The PDK used here is ASAP7 with modified .lib files: the timing, capacitance and power values were changed, while the .lef, .gds and wire RC files are unchanged. All results below are for the modified .lib, and differ from what the original PDK gives.

### config.mk
export PLATFORM = asap7
export DESIGN_NAME = adder_result_stage
export DESIGN_NICKNAME = d
export VERILOG_FILES = /design/src/rtl/adder_defs.sv /design/src/rtl/result_fifo.sv /design/src/rtl/adder_result_stage.sv
export SDC_FILE = /design/constraint.sdc
export NUM_CORES = 1
export LEC_CHECK = 0
export BUFFER_PORTS_ARGS = -buffer_cell BUFx2_ASAP7_75t_R
export CORE_ASPECT_RATIO = 1.75
export CORE_UTILIZATION = 50
export CORNER = WC
export CTS_BUF_LIST = BUFx16f_ASAP7_75t_R
export CTS_CLUSTER_SIZE = 12
export DETAILED_ROUTE_END_ITERATION = 16
export PLACE_DENSITY = 0.75
export SLEW_MARGIN = 20
export SYNTH_ARGS = -nofsm -noshare
export SYNTH_HDL_FRONTEND = slang
export SYNTH_SLANG_ARGS = --single-unit
export TNS_END_PERCENT = 20
export WC_NLDM_LIB_FILES = /design/modified/asap7sc7p5t_AO_RVT_SS_nldm_211120.lib /design/modified/asap7sc7p5t_INVBUF_RVT_SS_nldm_220122.lib /design/modified/asap7sc7p5t_OA_RVT_SS_nldm_211120.lib /design/modified/asap7sc7p5t_SIMPLE_RVT_SS_nldm_211120.lib /design/modified/asap7sc7p5t_SEQ_RVT_SS_nldm_220123.lib
### constraint.sdc
# times in ps, capacitances in fF
create_clock -name clk -period 409 [get_ports clk]
set_clock_uncertainty 20 [all_clocks]
set_input_delay 20.45 -clock clk [delete_from_list [all_inputs] [get_ports clk]]
set_output_delay 20.45 -clock clk [all_outputs]
set_load 2 [all_outputs]
### src/rtl/adder_defs.sv
// Shared definitions for the adder result stage: flag-vector layout and flag derivation.
package adder_defs;

    localparam int FLAGS_W = 4;
    localparam int FLAG_N  = 3;
    localparam int FLAG_Z  = 2;
    localparam int FLAG_C  = 1;
    localparam int FLAG_V  = 0;

    typedef logic [FLAGS_W-1:0] flags_t;

    // Signed overflow: operands agree in sign but the result sign differs from them.
    function automatic flags_t calc_flags(
        input logic sum_msb,
        input logic sum_zero,
        input logic carry,
        input logic a_msb,
        input logic b_msb
    );
        flags_t f;
        f         = '0;
        f[FLAG_N] = sum_msb;
        f[FLAG_Z] = sum_zero;
        f[FLAG_C] = carry;
        f[FLAG_V] = (a_msb == b_msb) && (sum_msb != a_msb);
        return f;
    endfunction

endpackage

### src/rtl/result_fifo.sv
// Small register-based FIFO; head entry is read straight from the slot at the read pointer.
module result_fifo #(
    parameter int DATA_W = 20,
    parameter int DEPTH  = 2
) (
    input  logic                       clk,
    input  logic                       srst,
    input  logic                       push_req,
    input  logic [DATA_W-1:0]          wr_data,
    input  logic                       pop_req,
    output logic [DATA_W-1:0]          rd_data,
    output logic                       full,
    output logic                       empty,
    output logic [$clog2(DEPTH+1)-1:0] count
);

    localparam int PTR_W = $clog2(DEPTH);
    localparam int CNT_W = $clog2(DEPTH+1);

    logic [DATA_W-1:0] mem_reg [DEPTH];
    logic [PTR_W-1:0]  wr_ptr_reg;
    logic [PTR_W-1:0]  rd_ptr_reg;
    logic [CNT_W-1:0]  count_reg;
    logic [CNT_W-1:0]  count_next;
    logic              push;
    logic              pop;

    assign full  = (count_reg == CNT_W'(DEPTH));
    assign empty = (count_reg == '0);
    assign push  = push_req && !full;
    assign pop   = pop_req && !empty;

    always_comb begin
        count_next = count_reg;
        case ({push, pop})
            2'b10:   count_next = count_reg + CNT_W'(1);
            2'b01:   count_next = count_reg - CNT_W'(1);
            default: count_next = count_reg;
        endcase
    end

    // DEPTH is a power of two, so the pointers wrap by natural overflow.
    always_ff @(posedge clk) begin
        if (srst) begin
            wr_ptr_reg <= '0;
            rd_ptr_reg <= '0;
            count_reg  <= '0;
        end else begin
            if (push)
                wr_ptr_reg <= wr_ptr_reg + PTR_W'(1);
            if (pop)
                rd_ptr_reg <= rd_ptr_reg + PTR_W'(1);
            count_reg <= count_next;
        end
    end

    genvar gi;
    generate
        for (gi = 0; gi < DEPTH; gi++) begin : g_slot
            always_ff @(posedge clk) begin
                if (srst)
                    mem_reg[gi] <= '0;
                else if (push && (wr_ptr_reg == PTR_W'(gi)))
                    mem_reg[gi] <= wr_data;
            end
        end
    endgenerate

    assign rd_data = mem_reg[rd_ptr_reg];
    assign count   = count_reg;

endmodule

### src/rtl/adder_result_stage.sv
// Captures adder results with N/Z/C/V flags into a small FIFO toward writeback.
// Optional sticky {C,V} status is enabled by defining STICKY_FLAGS_EN.
module adder_result_stage
    import adder_defs::*;
#(
    parameter int WIDTH = 16,
    parameter int DEPTH = 2
) (
    input  logic                       clk,
    input  logic                       rst,
    input  logic                       in_valid,
    output logic                       in_ready,
    input  logic [WIDTH-1:0]           in_sum,
    input  logic                       in_carry,
    input  logic                       in_a_msb,
    input  logic                       in_b_msb,
    output logic                       out_valid,
    input  logic                       out_ready,
    output logic [WIDTH-1:0]           out_sum,
    output logic [FLAGS_W-1:0]         out_flags,
    output logic [$clog2(DEPTH+1)-1:0] count
`ifdef STICKY_FLAGS_EN
    ,
    output logic [1:0]                 sticky_flags,
    input  logic                       sticky_clr
`endif
);

    localparam int ENTRY_W = WIDTH + FLAGS_W;

    flags_t             in_flags;
    logic [ENTRY_W-1:0] wr_entry;
    logic [ENTRY_W-1:0] rd_entry;
    logic               full;
    logic               empty;

    assign in_flags = calc_flags(in_sum[WIDTH-1], (in_sum == '0), in_carry, in_a_msb, in_b_msb);
    assign wr_entry = {in_flags, in_sum};

    result_fifo #(
        .DATA_W (ENTRY_W),
        .DEPTH  (DEPTH)
    ) u_fifo (
        .clk      (clk),
        .srst     (rst),
        .push_req (in_valid),
        .wr_data  (wr_entry),
        .pop_req  (out_ready),
        .rd_data  (rd_entry),
        .full     (full),
        .empty    (empty),
        .count    (count)
    );

    assign in_ready  = !full;
    assign out_valid = !empty;
    assign out_sum   = rd_entry[WIDTH-1:0];
    assign out_flags = rd_entry[ENTRY_W-1:WIDTH];

`ifdef STICKY_FLAGS_EN
    logic       push;
    logic [1:0] sticky_reg;
    logic [1:0] sticky_next;

    assign push = in_valid && in_ready;

    // A bit set by this cycle's push overrides a simultaneous clear.
    always_comb begin
        sticky_next = sticky_clr ? 2'b00 : sticky_reg;
        if (push)
            sticky_next = sticky_next | {in_flags[FLAG_C], in_flags[FLAG_V]};
    end

    always_ff @(posedge clk) begin
        if (rst)
            sticky_reg <= 2'b00;
        else
            sticky_reg <= sticky_next;
    end

    assign sticky_flags = sticky_reg;
`endif

endmodule

### asap7_excerpts/config.mk
# Some lines of asap7/config.mk
# The design's config.mk overrides what is set with ?=.
export DONT_USE_CELLS          = *x1p*_ASAP7* *xp*_ASAP7*
export DONT_USE_CELLS          += SDF* ICG*
export IO_PLACER_H             ?= M4
export IO_PLACER_V             ?= M5
export MIN_ROUTING_LAYER       ?= M2
export MIN_CLK_ROUTING_LAYER   ?= M4
export MAX_ROUTING_LAYER       ?= M7
### asap7_excerpts/tech.lef
# Some lines of asap7/lef/asap7_tech_1x_201209.lef
LAYER M1
  TYPE ROUTING ;
  DIRECTION VERTICAL ;
  PITCH 0.036 ;
  WIDTH 0.018 ;
END M1
LAYER M2
  TYPE ROUTING ;
  DIRECTION HORIZONTAL ;
  WIDTH 0.018 ;
  PITCH 0.045 0.036 ;
END M2
LAYER M3
  TYPE ROUTING ;
  DIRECTION VERTICAL ;
  PITCH 0.036 ;
  WIDTH 0.018 ;
END M3
LAYER M4
  TYPE ROUTING ;
  DIRECTION HORIZONTAL ;
  PITCH 0.048 ;
  WIDTH 0.024 ;
END M4
LAYER M5
  TYPE ROUTING ;
  DIRECTION VERTICAL ;
  PITCH 0.048 ;
  WIDTH 0.024 ;
END M5
LAYER M6
  TYPE ROUTING ;
  DIRECTION HORIZONTAL ;
  PITCH 0.064 ;
  WIDTH 0.032 ;
END M6
LAYER M7
  TYPE ROUTING ;
  DIRECTION VERTICAL ;
  PITCH 0.064 ;
  WIDTH 0.032 ;
  TYPE ROUTING ;
  DIRECTION VERTICAL ;
END M7
# Some lines of asap7/lef/asap7sc7p5t_28_R_1x_220121a.lef
SITE asap7sc7p5t
  CLASS CORE ;
  SIZE 0.054 BY 0.270 ;
END asap7sc7p5t
### asap7_excerpts/setRC.tcl
# Some lines of asap7/setRC.tcl
# Resistance in kohm and capacitance in fF, per um of wire. Final timing uses extracted values instead.
set_layer_rc -layer M2 -resistance 4.62311E-02 -capacitance 1.84542E-01
set_layer_rc -layer M3 -resistance 3.63251E-02 -capacitance 1.53955E-01
set_layer_rc -layer M4 -resistance 2.03083E-02 -capacitance 1.89434E-01
set_layer_rc -layer M5 -resistance 1.93005E-02 -capacitance 1.71593E-01
set_layer_rc -layer M6 -resistance 1.18619E-02 -capacitance 1.76146E-01
set_layer_rc -layer M7 -resistance 1.25311E-02 -capacitance 1.47030E-01
set_wire_rc -signal -resistance 3.23151E-02 -capacitance 1.73323E-01
set_wire_rc -clock -resistance 5.13971E-02 -capacitance 1.44549E-01
### asap7_excerpts/modified/cells.lib
/* modified .lib (not the original values) */
/* An excerpt, not the whole library; the values are the modified ones that the flow read. It holds,
   for a selection of cell families, the type with the most total area after synthesis (run 1). Some
   cells of the worst setup path after layout (run 1) are included. Some of that path's arcs have
   their delay table, with only the index points near the path's slews and loads. The other tables
   are samples, cut to their first index points. All files have the units and conditions of the
   first. Other cells, attributes and tables are omitted. */
/* /design/modified/asap7sc7p5t_AO_RVT_SS_nldm_211120.lib (modified) */
library (asap7sc7p5t_AO_RVT_SS_nldm_211120) {
  delay_model : table_lookup;
  capacitive_load_unit (1,ff);
  leakage_power_unit : "1pW";
  time_unit : "1ps";
  voltage_unit : "1V";
  nom_voltage : 0.63;
  lu_table_template (delay_template_7x7_x1) {
    variable_1 : input_net_transition;
    variable_2 : total_output_net_capacitance;
  }
  power_lut_template (power_template_7x7_x1) {
    variable_1 : input_transition_time;
    variable_2 : total_output_net_capacitance;
  }
  cell (AO22x1_ASAP7_75t_R) {
    area : 0.13122;
    leakage_power () {
      value : 1449.72;
    }
    pin (Y) {
      direction : output;
      function : "(A1 * A2) + (B1 * B2)";
      max_capacitance : 46.08;
      timing () {
        related_pin : "A1";
        timing_sense : positive_unate;
        timing_type : combinational;
        cell_rise (delay_template_7x7_x1) {
          index_1 ("5, 10, 20");
          index_2 ("0.72, 1.44, 2.88");
          values ( \
            "35.2661, 41.8346, 53.4117", \
            "36.8355, 43.4034, 54.9774", \
            "39.8286, 46.3894, 57.9706" \
          );
        }
      }
      internal_power () {
        related_pin : "B2";
        when : "(!A1 * !A2 * B1)";
        rise_power (power_template_7x7_x1) {
          index_1 ("5, 10, 20");
          index_2 ("0.72, 1.44");
          values ( \
            "0.088248, 0.0915398", \
            "0.0865812, 0.0896715", \
            "0.0836899, 0.0863418" \
          );
        }
      }
    }
    pin (A1) {
      direction : input;
      capacitance : 0.26751;
    }
    pin (A2) {
      direction : input;
      capacitance : 0.293123;
    }
    pin (B1) {
      direction : input;
      capacitance : 0.284754;
    }
    pin (B2) {
      direction : input;
      capacitance : 0.304443;
    }
  }
}
/* /design/modified/asap7sc7p5t_INVBUF_RVT_SS_nldm_220122.lib (modified) */
library (asap7sc7p5t_INVBUF_RVT_SS_nldm_211120) {
  lu_table_template (delay_template_7x7_x1) {
    variable_1 : input_net_transition;
    variable_2 : total_output_net_capacitance;
  }
  cell (BUFx2_ASAP7_75t_R) {
    area : 0.0729;
    pin (Y) {
      direction : output;
      function : "A";
      max_capacitance : 92.16;
      timing () {
        related_pin : "A";
        timing_sense : positive_unate;
        timing_type : combinational;
        cell_fall (delay_template_7x7_x1) {
          index_1 ("20, 40");
          index_2 ("1.44, 2.88, 5.76");
          values ( \
            "46.4713, 53.0259, 64.1652", \
            "56.3848, 62.9502, 74.0452" \
          );
        }
      }
    }
    pin (A) {
      direction : input;
      capacitance : 0.420395;
    }
  }
  cell (BUFx3_ASAP7_75t_R) {
    area : 0.08748;
    pin (Y) {
      direction : output;
      function : "A";
      max_capacitance : 92.16;
      timing () {
        related_pin : "A";
        timing_sense : positive_unate;
        timing_type : combinational;
        cell_fall (delay_template_7x7_x1) {
          index_1 ("20, 40");
          index_2 ("11.52, 23.04");
          values ( \
            "69.2749, 96.0011", \
            "79.0662, 105.602" \
          );
        }
      }
    }
    pin (A) {
      direction : input;
      capacitance : 0.487797;
    }
  }
  cell (BUFx6f_ASAP7_75t_R) {
    area : 0.1458;
    leakage_power () {
      value : 4130.13;
    }
    pin (Y) {
      direction : output;
      function : "A";
      max_capacitance : 184.32;
    }
    pin (A) {
      direction : input;
      capacitance : 0.928969;
    }
  }
  cell (INVx1_ASAP7_75t_R) {
    area : 0.04374;
    leakage_power () {
      value : 997.093;
    }
    pin (Y) {
      direction : output;
      function : "!A";
      max_capacitance : 46.08;
      timing () {
        related_pin : "A";
        timing_sense : negative_unate;
        timing_type : combinational;
        cell_rise (delay_template_7x7_x1) {
          index_1 ("5, 10");
          index_2 ("0.72, 1.44, 2.88");
          values ( \
            "8.04818, 11.8449, 19.3417", \
            "9.48146, 13.3043, 20.8098" \
          );
        }
      }
    }
    pin (A) {
      direction : input;
      capacitance : 0.590341;
    }
  }
}
/* /design/modified/asap7sc7p5t_OA_RVT_SS_nldm_211120.lib (modified) */
library (asap7sc7p5t_OA_RVT_SS_nldm_211120) {
  lu_table_template (delay_template_7x7_x1) {
    variable_1 : input_net_transition;
    variable_2 : total_output_net_capacitance;
  }
  power_lut_template (power_template_7x7_x1) {
    variable_1 : input_transition_time;
    variable_2 : total_output_net_capacitance;
  }
  cell (OA21x2_ASAP7_75t_R) {
    area : 0.10206;
    leakage_power () {
      value : 1921.67;
    }
    pin (Y) {
      direction : output;
      function : "(A1 * B) + (A2 * B)";
      max_capacitance : 92.16;
      timing () {
        related_pin : "A2";
        timing_sense : positive_unate;
        timing_type : combinational;
        cell_fall (delay_template_7x7_x1) {
          index_1 ("40, 80");
          index_2 ("1.44, 2.88");
          values ( \
            "57.597, 64.135", \
            "70.4686, 77.2522" \
          );
        }
      }
      internal_power () {
        related_pin : "B";
        when : "(!A1 * A2)";
        rise_power (power_template_7x7_x1) {
          index_1 ("5, 10, 20");
          index_2 ("1.44, 2.88");
          values ( \
            "0.140407, 0.146575", \
            "0.138443, 0.144393", \
            "0.135125, 0.140513" \
          );
        }
      }
    }
    pin (A1) {
      direction : input;
      capacitance : 0.430924;
    }
    pin (A2) {
      direction : input;
      capacitance : 0.456056;
    }
    pin (B) {
      direction : input;
      capacitance : 0.446551;
    }
  }
}
/* /design/modified/asap7sc7p5t_SIMPLE_RVT_SS_nldm_211120.lib (modified) */
library (asap7sc7p5t_SIMPLE_RVT_SS_nldm_211120) {
  lu_table_template (delay_template_7x7_x1) {
    variable_1 : input_net_transition;
    variable_2 : total_output_net_capacitance;
  }
  cell (AND3x4_ASAP7_75t_R) {
    area : 0.20412;
    leakage_power () {
      value : 6185.99;
    }
    pin (Y) {
      direction : output;
      function : "(A * B * C)";
      max_capacitance : 184.32;
      timing () {
        related_pin : "A";
        timing_sense : positive_unate;
        timing_type : combinational;
        cell_rise (delay_template_7x7_x1) {
          index_1 ("5, 10, 20");
          index_2 ("2.88, 5.76, 11.52");
          values ( \
            "54.7492, 64.5865, 81.0915", \
            "56.7318, 66.5982, 83.1955", \
            "61.0578, 70.9077, 87.3855" \
          );
        }
      }
    }
    pin (A) {
      direction : input;
      capacitance : 0.687942;
    }
    pin (B) {
      direction : input;
      capacitance : 0.656854;
    }
    pin (C) {
      direction : input;
      capacitance : 0.680431;
    }
  }
  cell (NAND2x1_ASAP7_75t_R) {
    area : 0.08748;
    leakage_power () {
      value : 917.91;
    }
    pin (Y) {
      direction : output;
      function : "(!A) + (!B)";
      max_capacitance : 46.08;
      timing () {
        related_pin : "A";
        timing_sense : negative_unate;
        timing_type : combinational;
        cell_rise (delay_template_7x7_x1) {
          index_1 ("5, 10");
          index_2 ("0.72, 1.44");
          values ( \
            "13.8885, 18.2924", \
            "15.414, 19.8557" \
          );
        }
      }
    }
    pin (A) {
      direction : input;
      capacitance : 0.665927;
    }
    pin (B) {
      direction : input;
      capacitance : 0.6656;
    }
  }
  cell (NOR3x1_ASAP7_75t_R) {
    area : 0.16038;
    leakage_power () {
      value : 2069.61;
    }
    pin (Y) {
      direction : output;
      function : "(!A * !B * !C)";
      max_capacitance : 46.08;
      timing () {
        related_pin : "A";
        timing_sense : negative_unate;
        timing_type : combinational;
        cell_rise (delay_template_7x7_x1) {
          index_1 ("5, 10");
          index_2 ("0.72, 1.44");
          values ( \
            "15.9807, 21.5183", \
            "17.2063, 22.8039" \
          );
        }
      }
    }
    pin (A) {
      direction : input;
      capacitance : 1.23665;
    }
    pin (B) {
      direction : input;
      capacitance : 1.19875;
    }
    pin (C) {
      direction : input;
      capacitance : 1.15363;
    }
  }
  cell (OR3x1_ASAP7_75t_R) {
    area : 0.08748;
    leakage_power () {
      value : 1237.79;
    }
    pin (Y) {
      direction : output;
      function : "(A) + (B) + (C)";
      max_capacitance : 46.08;
      timing () {
        related_pin : "A";
        timing_sense : positive_unate;
        timing_type : combinational;
        cell_rise (delay_template_7x7_x1) {
          index_1 ("5, 10");
          index_2 ("0.72, 1.44");
          values ( \
            "18.8658, 23.6451", \
            "20.5761, 25.379" \
          );
        }
      }
    }
    pin (A) {
      direction : input;
      capacitance : 0.455819;
    }
    pin (B) {
      direction : input;
      capacitance : 0.424049;
    }
    pin (C) {
      direction : input;
      capacitance : 0.424482;
    }
  }
}
/* /design/modified/asap7sc7p5t_SEQ_RVT_SS_nldm_220123.lib (modified) */
library (asap7sc7p5t_SEQ_RVT_SS_nldm_220123) {
  lu_table_template (delay_template_7x7) {
    variable_1 : input_net_transition;
    variable_2 : total_output_net_capacitance;
  }
  power_lut_template (passive_power_template_7x1) {
    variable_1 : input_transition_time;
  }
  cell (DFFHQNx1_ASAP7_75t_R) {
    area : 0.2916;
    leakage_power () {
      value : 4439.02;
    }
    pin (QN) {
      direction : output;
      function : "IQN";
      max_capacitance : 46.08;
      timing () {
        related_pin : "CLK";
        timing_sense : non_unate;
        timing_type : rising_edge;
        cell_fall (delay_template_7x7) {
          index_1 ("10, 20");
          index_2 ("0.72, 1.44");
          values ( \
            "59.4352, 66.4105", \
            "62.475, 69.4503" \
          );
        }
      }
    }
    pin (CLK) {
      direction : input;
      capacitance : 0.339445;
      internal_power () {
        when : "(!D * !QN)";
        fall_power (passive_power_template_7x1) {
          index_1 ("5, 10");
          values ( \
            "0.573154, 0.570483" \
          );
        }
      }
    }
    pin (D) {
      direction : input;
      capacitance : 0.398792;
    }
    ff (IQN,IQNN) {
      clocked_on : "CLK";
      next_state : "!D";
    }
  }
}
# results with the modified .lib
---- Use of the excerpt's cells after synthesis (run 1) ----
instances and area
  cell                           number  area (µm²)
  DFFHQNx1                       43      12.539
  AO22x1                         23      3.018
  OA21x2                         27      2.756
  NAND2x1                        22      1.925
  BUFx6f                         13      1.895
  INVx1                          39      1.706
  BUFx2                          21      1.531
  BUFx3                          10      0.875
  OR3x1                          5       0.437
  AND3x4                         1       0.204
  NOR3x1                         1       0.160
  types not in the excerpt (12)  34      4.010
  total                          239     31.055

---- Cell delays on the worst setup path of the routed design (run 1) ----
Extracted parasitics: loads include the wires, and delays are computed at the effective capacitance, not at the whole load.
start of the path
  path type ............................... register to output
  clock arrival at the launching flip-flop .. 76.9 ps
arcs
  cell      timing arc  edge in and out  input wire delay (ps)  slew at the input (ps)  load (fF)  cell delay (ps)
  DFFHQNx1  CLK -> QN   rise -> fall     0.0                    19.3                    1.05       65.4
  BUFx3     A -> Y      fall -> fall     0.1                    28.9                    13.29      75.6
  OA21x2    A2 -> Y     fall -> fall     4.8                    78.3                    0.89       67.3
  BUFx2     A -> Y      fall -> fall     0.0                    21.0                    2.26       50.6
end of the path
  arrival time ............................ 341.0 ps
  data required time ...................... 368.5 ps
  slack ................................... 27.6 ps

# results with the modified .lib
==> results.yml, run 1 <==
sta:
  rsz0062_at_grt: "no"
  hold_viol: 0
  fin_tns_setup_ps: 0
  fin_crit_sh_pct: 93.3
  finalSetupViolCount: 0
  tightest_slew_ps: 103
  finalMaxSlewViolations: 0
  period_needed_ps: 381
  relSlewSlack_pct: 67.7
  maxClockFrequency_mhz: 2620
global_routing:
  grt_pass1_wl_um: 851
  gr-usage-m2_pct: 13.4
  globalRouteTotalUtil_pct: 6.89
  grt_pass1_vias: 2004
  top_usage_layer: "M3"
  grt_max_degree: 21
  use_m4_pct: 2.33
  use_m3_pct: 14.5
  globalRouteOverflowTotal: 0
critical_path:
  r2r-start: "u_fifo.count[0]$_SDFFE_PP0P_"
  start_kind: "register"
  crit_fanout: 20
  end_kind: "output port"
  worstPathArrival_ps: 341
  r2r_end: "u_fifo.mem_reg[0][17]$_SDFFCE_PN0P_"
  crit_type: "reg2out"
  cp.required_ps: 369
  regToRegSetupSlack_ps: 42
  reg2reg_depth: 4
pwr:
  power.share.clock_pct: 38.4
  vdd_drop_max_mv: 5.84
  fin_total_pwr_uw: 300
  switching_share_pct: 17.6
  power.density_nw_per_um2: 8450
  seqPwrFrac_pct: 46.1
  p_leak_nw: 437
  p_int_uw: 247
  power_frac_comb_pct: 15.5
  p_sw_uw: 52.7
place:
  dpl_cell_area_um2: 32.5
  dp_hpwl_um: 368
  port_buffers: 46
  gp_congestion: 0.510
  placedCellCount: 319
clock_network:
  clockBufferDepth: 2
  numCtsBuffers: 5
  cts_resized: 0
  cts_setup_buffers: 0
  htreeDepth: 2
  clkTransAtPathRegs_ps: 19
  cts_tree: "built"
  cts-root-buf: "BUFx16f"
  cts.sinks: 43
  clk_latency_ps: 78
  hold_buffers: 18
finish:
  num_antenna_cells: 0
  fin_cells: 344
  finalInstanceArea_um2: 35.5
  nets: 291
  fillerInstances: 320
  ff_latch_area_um2: 12.5
  layout_common_cells: "BUFx2 (64), DFFHQNx1 (43), INVx1 (40)"
  area.growth.synth_to_final_pct: 14.4
  multi_input_area_um2: 12.3
  drive_above_1_share_pct: 43.3
  layout_commonest_cell: "BUFx2"
  largest_register_ffs: 38
route:
  ant_nets: 0
  drtPass1Iterations: 3
  totalWireLength_um: 512
  drt-wirelength-per-cell_um: 1.49
  drtIter0Drc: 8
  drc: 0
  vias_per_cell: 5.70
  vias: 1961
synth:
  ys_ff_latch: 43
  synth_comb_area_leader: "compound AO/OA/AOI/OAI gates"
  yosysWarningCount: 1
  synth_seq_area_share_pct: 40.4
  netlist-cell-type-count: 23
  synth-compound-area-share_pct: 28.5
  synth_cells: 239
  synthAdderAreaFrac_pct: 0
  avgSynthCellArea_um2: 0.130
  synthSimpleGateAreaFrac_pct: 11.3
  synth_xor_area_share_pct: 0
  synthesis.nets: 262
  netlist_area_um2: 31.1
die:
  start_util_pct: 51.4
  fp-row-count: 38
  core-area_um2: 60.4
  die_width_um: 7.96
  io_pins: 47
  design.die.area_um2: 98.9
  die_h_um: 12.4
worst_hold_path:
  hold_depth: 4
  hold_end: "u_fifo.mem_reg[0][16]$_SDFFCE_PN0P_"
  hp-start: "in_a_msb"
  hold_path_class: "in2reg"
status:
  outcome: "completed"
flow_run:
  maxCapViolCount: 0
Yosys cell counts:
master	instances	area (µm²)
BUFx3	10	0.875
AOI21x1	2	0.233
OA21x2	27	2.76
OA211x2	1	0.117
AO22x1	23	3.02
INVx5	1	0.102
INVx1	39	1.71
OAI22x1	5	0.729
BUFx6f	13	1.90
AO21x1	6	0.525
AND3x4	1	0.204
NAND2x1	22	1.92
AO22x2	10	1.46
OR5x1	1	0.117
OR4x1	3	0.306
AND3x2	1	0.102
INVx2	1	0.0583
AND2x2	2	0.175
NOR3x1	1	0.160
AND3x1	1	0.0875
OR3x1	5	0.437
BUFx2	21	1.53
DFFHQNx1	43	12.5
worst max path at each step:
stage,start,end,slack (ps),cells past startpoint
after global placement,u_fifo.count[0]$_SDFFE_PP0P_,u_fifo.mem_reg[0][9]$_SDFFCE_PN0P_,48,4
after detailed placement,u_fifo.count[0]$_SDFFE_PP0P_,u_fifo.mem_reg[0][11]$_SDFFCE_PN0P_,41,4
final,register,out_flags[3],28,3
after CTS,register,out_flags[3],26,3
after global routing,register,out_flags[3],14,4
after floorplan,u_fifo.count[0]$_SDFFE_PP0P_,u_fifo.mem_reg[0][10]$_SDFFCE_PN0P_,2,7
per-stage QoR:
stage	hold WS, ps	setup WS (ps)	util (%)
after floorplan	10.6	2.36	-
after global placement	48.6	48.5	53.8
after detailed placement	48.7	41.5	53.8
after CTS	9.70	26.1	58.8
after global routing	13.0	13.6	58.8
final	10.4	27.6	58.8
cell families after synthesis:
logic type | count (synthesis)
buffers and inverters | 85
AO/OA/AOI/OAI | 74
flip-flops | 43
AND/OR/NAND/NOR | 37
layer usage:
layer | wire length, µm | share of wire (%)
M7 | 0 | 0
M6 | 0 | 0
M5 | 31 | 6.1
M4 | 38 | 7.4
M3 | 261 | 51
M2 | 182 | 36
power groups by stage:
stage          logic [mW]  clock network (mW)  registers [mW]
2_1_floorplan      0.0393                   0           0.141
4_1_cts            0.0472               0.116           0.138
3_5_place_dp       0.0443                   0           0.142
5_1_grt            0.0493               0.119           0.139
3_3_place_gp       0.0441                   0           0.142
6_report           0.0466               0.115           0.138
worst max-delay path, cell delays in order (launching register included):
cell and delay [ps]:
DFFHQNx1 65, BUFx3 76, OA21x2 67, BUFx2 51
layout make-up:
| type | instances | area share, % |
|---|---|---|
| clock buffer | 5 | 4.52 |
| clock inverter | 2 | 0.287 |
| inverter | 41 | 5.25 |
| multi-input combinational | 111 | 34.8 |
| sequential | 43 | 35.3 |
| tap | 76 | 6.24 |
| timing repair buffer | 66 | 13.6 |
(Power assumes the default switching activity.)
==> run 2, diff against run 1 <==
CORE_UTILIZATION = 56   (was 50)
PLACE_DENSITY = 0.8   (was 0.75)
clock period = 410 ps   (was 409 ps; I/O delays follow)
# results with the modified .lib
==> run 2 against run 1 <==
Against the previous run:
- register-to-register slack improved by 2 ps
- non-clock buffer count unchanged
- final area shrank 0.16%
- final cell count fell by 0.87%
- wire length shrank 2.7%
- sequential share of layout area grew 0.058 points
- die area shrank 8.6%
- count of clock-buffer cells in the layout did not move
- critical path depth is the same
- clock power barely moved
- global-route usage grew 0.27 points
- sequential power barely moved
- critical endpoint unchanged
- largest cell class unchanged
==> results.yml, run 2 (synthesized netlist as in run 1, its figures left out) <==
status:
  outcome: "completed"
sta:
  relSlewSlack_pct: 62.3
  rsz0062_at_grt: "no"
  fin_crit_sh_pct: 95.7
  tightest_slew_ps: 120
  setup_slack_ps: 17.8
  finalMaxSlewViolations: 0
  fin_tns_setup_ps: 0
  hold_viol: 0
  maxClockFrequency_mhz: 2550
  finalSetupViolCount: 0
  period_needed_ps: 392
die:
  start_util_pct: 57.4
  io_pins: 47
  design.die.area_um2: 90.4
  die_width_um: 7.63
  fp-row-count: 36
  core-area_um2: 54.1
  die_h_um: 11.9
finish:
  ff_latch_area_um2: 12.5
  fillerInstances: 293
  fin_util_pct: 65.6
  fin_cells: 341
  num_antenna_cells: 0
  finalInstanceArea_um2: 35.5
  drive_above_1_share_pct: 43.5
  nets: 291
  multi_input_area_um2: 12.3
  layout_common_cells: "BUFx2 (64), DFFHQNx1 (43), INVx1 (40)"
  layout_commonest_cell: "BUFx2"
  largest_register_ffs: 38
  area.growth.synth_to_final_pct: 14.2
critical_path:
  worstPathArrival_ps: 352
  crit_type: "reg2out"
  regToRegSetupSlack_ps: 44
  r2r_end: "u_fifo.mem_reg[0][1]$_SDFFCE_PN0P_"
  r2r-start: "u_fifo.count[0]$_SDFFE_PP0P_"
  reg2reg_depth: 4
  crit_fanout: 24
  cp.required_ps: 370
  start_kind: "register"
  end_kind: "output port"
route:
  drtPass1Iterations: 2
  drc: 0
  vias_per_cell: 5.69
  drtIter0Drc: 8
  totalWireLength_um: 498
  drt-wirelength-per-cell_um: 1.46
  ant_nets: 0
  vias: 1939
clock_network:
  clkTransAtPathRegs_ps: 20
  cts_resized: 0
  numCtsBuffers: 5
  cts-root-buf: "BUFx16f"
  clk_latency_ps: 78
  clockBufferDepth: 2
  cts_tree: "built"
  htreeDepth: 2
  cts.sinks: 43
place:
  placedCellCount: 315
  dp_hpwl_um: 361
  gp_congestion: 0.508
  post-place-ws_ps: 46.7
  port_buffers: 46
  dpl_cell_area_um2: 32.4
pwr:
  power.density_nw_per_um2: 8480
  vdd_drop_max_mv: 4.95
  p_leak_nw: 438
worst_hold_path:
  hold_end: "u_fifo.mem_reg[0][16]$_SDFFCE_PN0P_"
  hp-start: "in_a_msb"
  hold_depth: 4
  hold_path_class: "in2reg"
flow_run:
  maxCapViolCount: 0
global_routing:
  grt_max_degree: 25
  globalRouteTotalUtil_pct: 7.16
  globalRouteOverflowTotal: 0
  grt_pass1_wl_um: 831
  grt_pass1_vias: 1980
-- run 2: cell count changes in the layout (fill, tap and decap cells not counted), sizes merged --
cell	change
INV	+1
-- run 2: worst max-delay path: stages (launching register included) --
cell and delay (ps):
DFFHQNx1 67, BUFx3 83, OA21x2 71, BUFx2 51
-- run 2: layout make-up --
cell class                      count  area share, %
Tap cell                           72           5.92
Multi-Input combinational cell    111           34.8
Timing Repair Buffer               66           13.7
Clock buffer                        5           4.52
Clock inverter                      3          0.452
Inverter                           41           5.26
Sequential cell                    43           35.4
-- run 2: through the flow --
step	hold WS, ps	power, mW
after floorplan	10.7	0.180
after global placement	48.1	0.185
after detailed placement	49.6	0.186
after CTS	11.3	0.302
after global routing	13.4	0.307
final	11.6	0.301
-- run 2: timing repair --
item	in CTS	in global routing
setup buffers	0	0
hold endpoints to repair	36	0
setup endpoints to repair	0	0
hold buffers	18	0
-- run 2: worst max path at each step --
stage,to,slack [ps],startpoint
2_1_floorplan,u_fifo.mem_reg[0][10]$_SDFFCE_PN0P_,3,u_fifo.count[0]$_SDFFE_PP0P_
5_1_grt,out_flags[3],6,register
4_1_cts,out_sum[15],15,register
3_5_place_dp,u_fifo.mem_reg[0][3]$_SDFFCE_PN0P_,47,u_fifo.count[0]$_SDFFE_PP0P_
3_3_place_gp,u_fifo.mem_reg[0][4]$_SDFFCE_PN0P_,51,u_fifo.count[0]$_SDFFE_PP0P_
6_report,out_flags[3],18,register
-- run 2: power by group --
group | switching, mW | internal (mW) | total (mW)
logic | 0.0190 | 0.0272 | 0.0465
registers | 0.00325 | 0.134 | 0.138
clock network | 0.0309 | 0.0855 | 0.116
total | 0.0532 | 0.247 | 0.301
-- run 2: layer usage --
metal | part of all wire [%] | wire (µm) | vias to the layer above | global-route usage, %
M2 | 37 | 183 | 1025 | 12.9
M6 | 0 | 0 | 0 | 0
M7 | 0 | 0 | - | 0
M3 | 51 | 256 | 66 | 15.8
M5 | 5.4 | 27 | 0 | 3.11
M4 | 6.2 | 31 | 28 | 3.06
M1 | - | - | 820 | -
==> run 3, diff against run 2 <==
CORE_UTILIZATION = 50   (was 56)
PLACE_DENSITY = 0.72   (was 0.8)
# results with the modified .lib
==> run 3 against run 2 <==
Against the previous run:
- combinational power is 1% higher
- sequential power about the same
- final area is 0.41% higher
- non-clock buffer count unchanged
- maximum frequency is 3.4% higher
- largest power group unchanged
- die area up 9.4%
==> results.yml, run 3 (synthesized netlist as in run 1, its figures left out) <==
global_routing:
  grt_pass1_wl_um: 847
  globalRouteTotalUtil_pct: 6.95
  globalRouteOverflowTotal: 0
  grt_pass1_vias: 1979
  grt_max_degree: 39
critical_path:
  worst-path-buf-inv: 2
  crit_fanout: 38
  critPathTopFamily: "buffers and inverters"
  cp_slowest_cell: "BUFx6f"
  crit_chain: "BUFx6f > OA21x2 > BUFx2"
  start_kind: "register"
  worstPathArrival_ps: 339
  cp_num_cells: 3
  reg2reg_depth: 4
  crit_type: "reg2out"
  end_kind: "output port"
  slowest_delay_ps: 72
  cp.required_ps: 370
die:
  design.die.area_um2: 98.9
  core-area_um2: 60.4
  fp-row-count: 38
  start_util_pct: 51.4
  io_pins: 47
  die_width_um: 7.96
  die_h_um: 12.4
clock_network:
  cts.sinks: 43
  cts_resized: 0
  htreeDepth: 2
  cts_setup_buffers: 0
  clk_latency_ps: 78
  cts_tree: "built"
  clockBufferDepth: 2
  numCtsBuffers: 5
  clkTransAtPathRegs_ps: 19
  cts-root-buf: "BUFx16f"
sta:
  period_needed_ps: 379
  rsz0062_at_grt: "no"
  finalSetupViolCount: 0
  whs_ps: 10.6
  tightest_slew_ps: 103
  fin_tns_setup_ps: 0
  fin_crit_sh_pct: 92.5
  finalMaxSlewViolations: 0
  maxClockFrequency_mhz: 2640
  hold_viol: 0
  relSlewSlack_pct: 67.8
place:
  dpl_cell_area_um2: 32.6
  dp_hpwl_um: 363
  port_buffers: 46
  gp_congestion: 0.487
finish:
  finalInstanceArea_um2: 35.6
  area.growth.synth_to_final_pct: 14.6
  num_antenna_cells: 0
  layout_common_cells: "BUFx2 (64), DFFHQNx1 (43), INVx1 (42)"
  nets: 291
  fin_util_pct: 59.0
  drive_above_1_share_pct: 42.8
  layout_commonest_cell: "BUFx2"
  largest_register_ffs: 38
route:
  vias: 1960
  ant_nets: 0
  drtIter0Drc: 52
  totalWireLength_um: 505
  drt-wirelength-per-cell_um: 1.46
  drc: 0
  drtPass1Iterations: 2
  vias_per_cell: 5.68
status:
  outcome: "completed"
flow_run:
  maxCapViolCount: 0
pwr:
  p_leak_nw: 438
  vdd_drop_max_mv: 6.04
  p_int_uw: 247
  power.density_nw_per_um2: 8420
  p_sw_uw: 52.5
  seqPwrFrac_pct: 45.9
  switching_share_pct: 17.5
  power_frac_comb_pct: 15.7
  power.share.clock_pct: 38.5
worst_hold_path:
  hold_path_class: "in2reg"
  hold_depth: 4
## run 3: final timing paths
kind	start	slack [ps]	end
worst max-delay path	register	31	out_flags[3]
worst min-delay path	in_a_msb	11	u_fifo.mem_reg[0][16]$_SDFFCE_PN0P_
worst max register to register	u_fifo.count[0]$_SDFFE_PP0P_	66	u_fifo.mem_reg[0][3]$_SDFFCE_PN0P_
worst min register to register	u_fifo.mem_reg[0][15]$_SDFFCE_PN0P_	49	u_fifo.mem_reg[0][15]$_SDFFCE_PN0P_
## run 3: routing by layer
metal	wire length, µm	global-route usage (%)	up-vias
M1	-	-	820
M2	176	12.6	1027
M3	261	14.7	81
M4	38	3.12	32
M5	30	3.45	0
M6	0	0	0
M7	0	0	-
## run 3: layout make-up
cell class	instances	area [µm²]
clock buffer	5	1.60
clock inverter	3	0.131
fill	344	24.8
inverter	41	1.87
multi-input combinational	111	12.3
sequential	43	12.5
tap	76	2.22
timing repair buffer	66	4.90
## run 3: worst register-to-register path, stage by stage (launching register included)
cell	delay, ps
DFFHQNx1	86
INVx5	14
OA21x2	47
AND3x2	104
AO22x1	55
## run 3: repair_timing
action	CTS	global route
setup endpoints to repair	0	0
hold buffers	18	0
hold endpoints to repair	36	0
## run 3: metrics by stage
step / total power [mW] / cells / setup WS [ps]
6_report: 0.300 / 345 / 30.7
2_1_floorplan: 0.180 / 239 / 3.36
3_5_place_dp: 0.186 / 319 / 62.3
3_3_place_gp: 0.186 / 319 / 65.5
4_1_cts: 0.302 / 345 / 30.3
5_1_grt: 0.308 / 345 / 17.8
## run 3: power by group through the flow
stage | logic, mW | clock network [mW] | registers (mW)
after floorplan | 0.0392 | 0 | 0.141
after global placement | 0.0445 | 0 | 0.141
after detailed placement | 0.0448 | 0 | 0.141
after CTS | 0.0476 | 0.117 | 0.138
after global routing | 0.0497 | 0.120 | 0.138
final | 0.0470 | 0.115 | 0.138
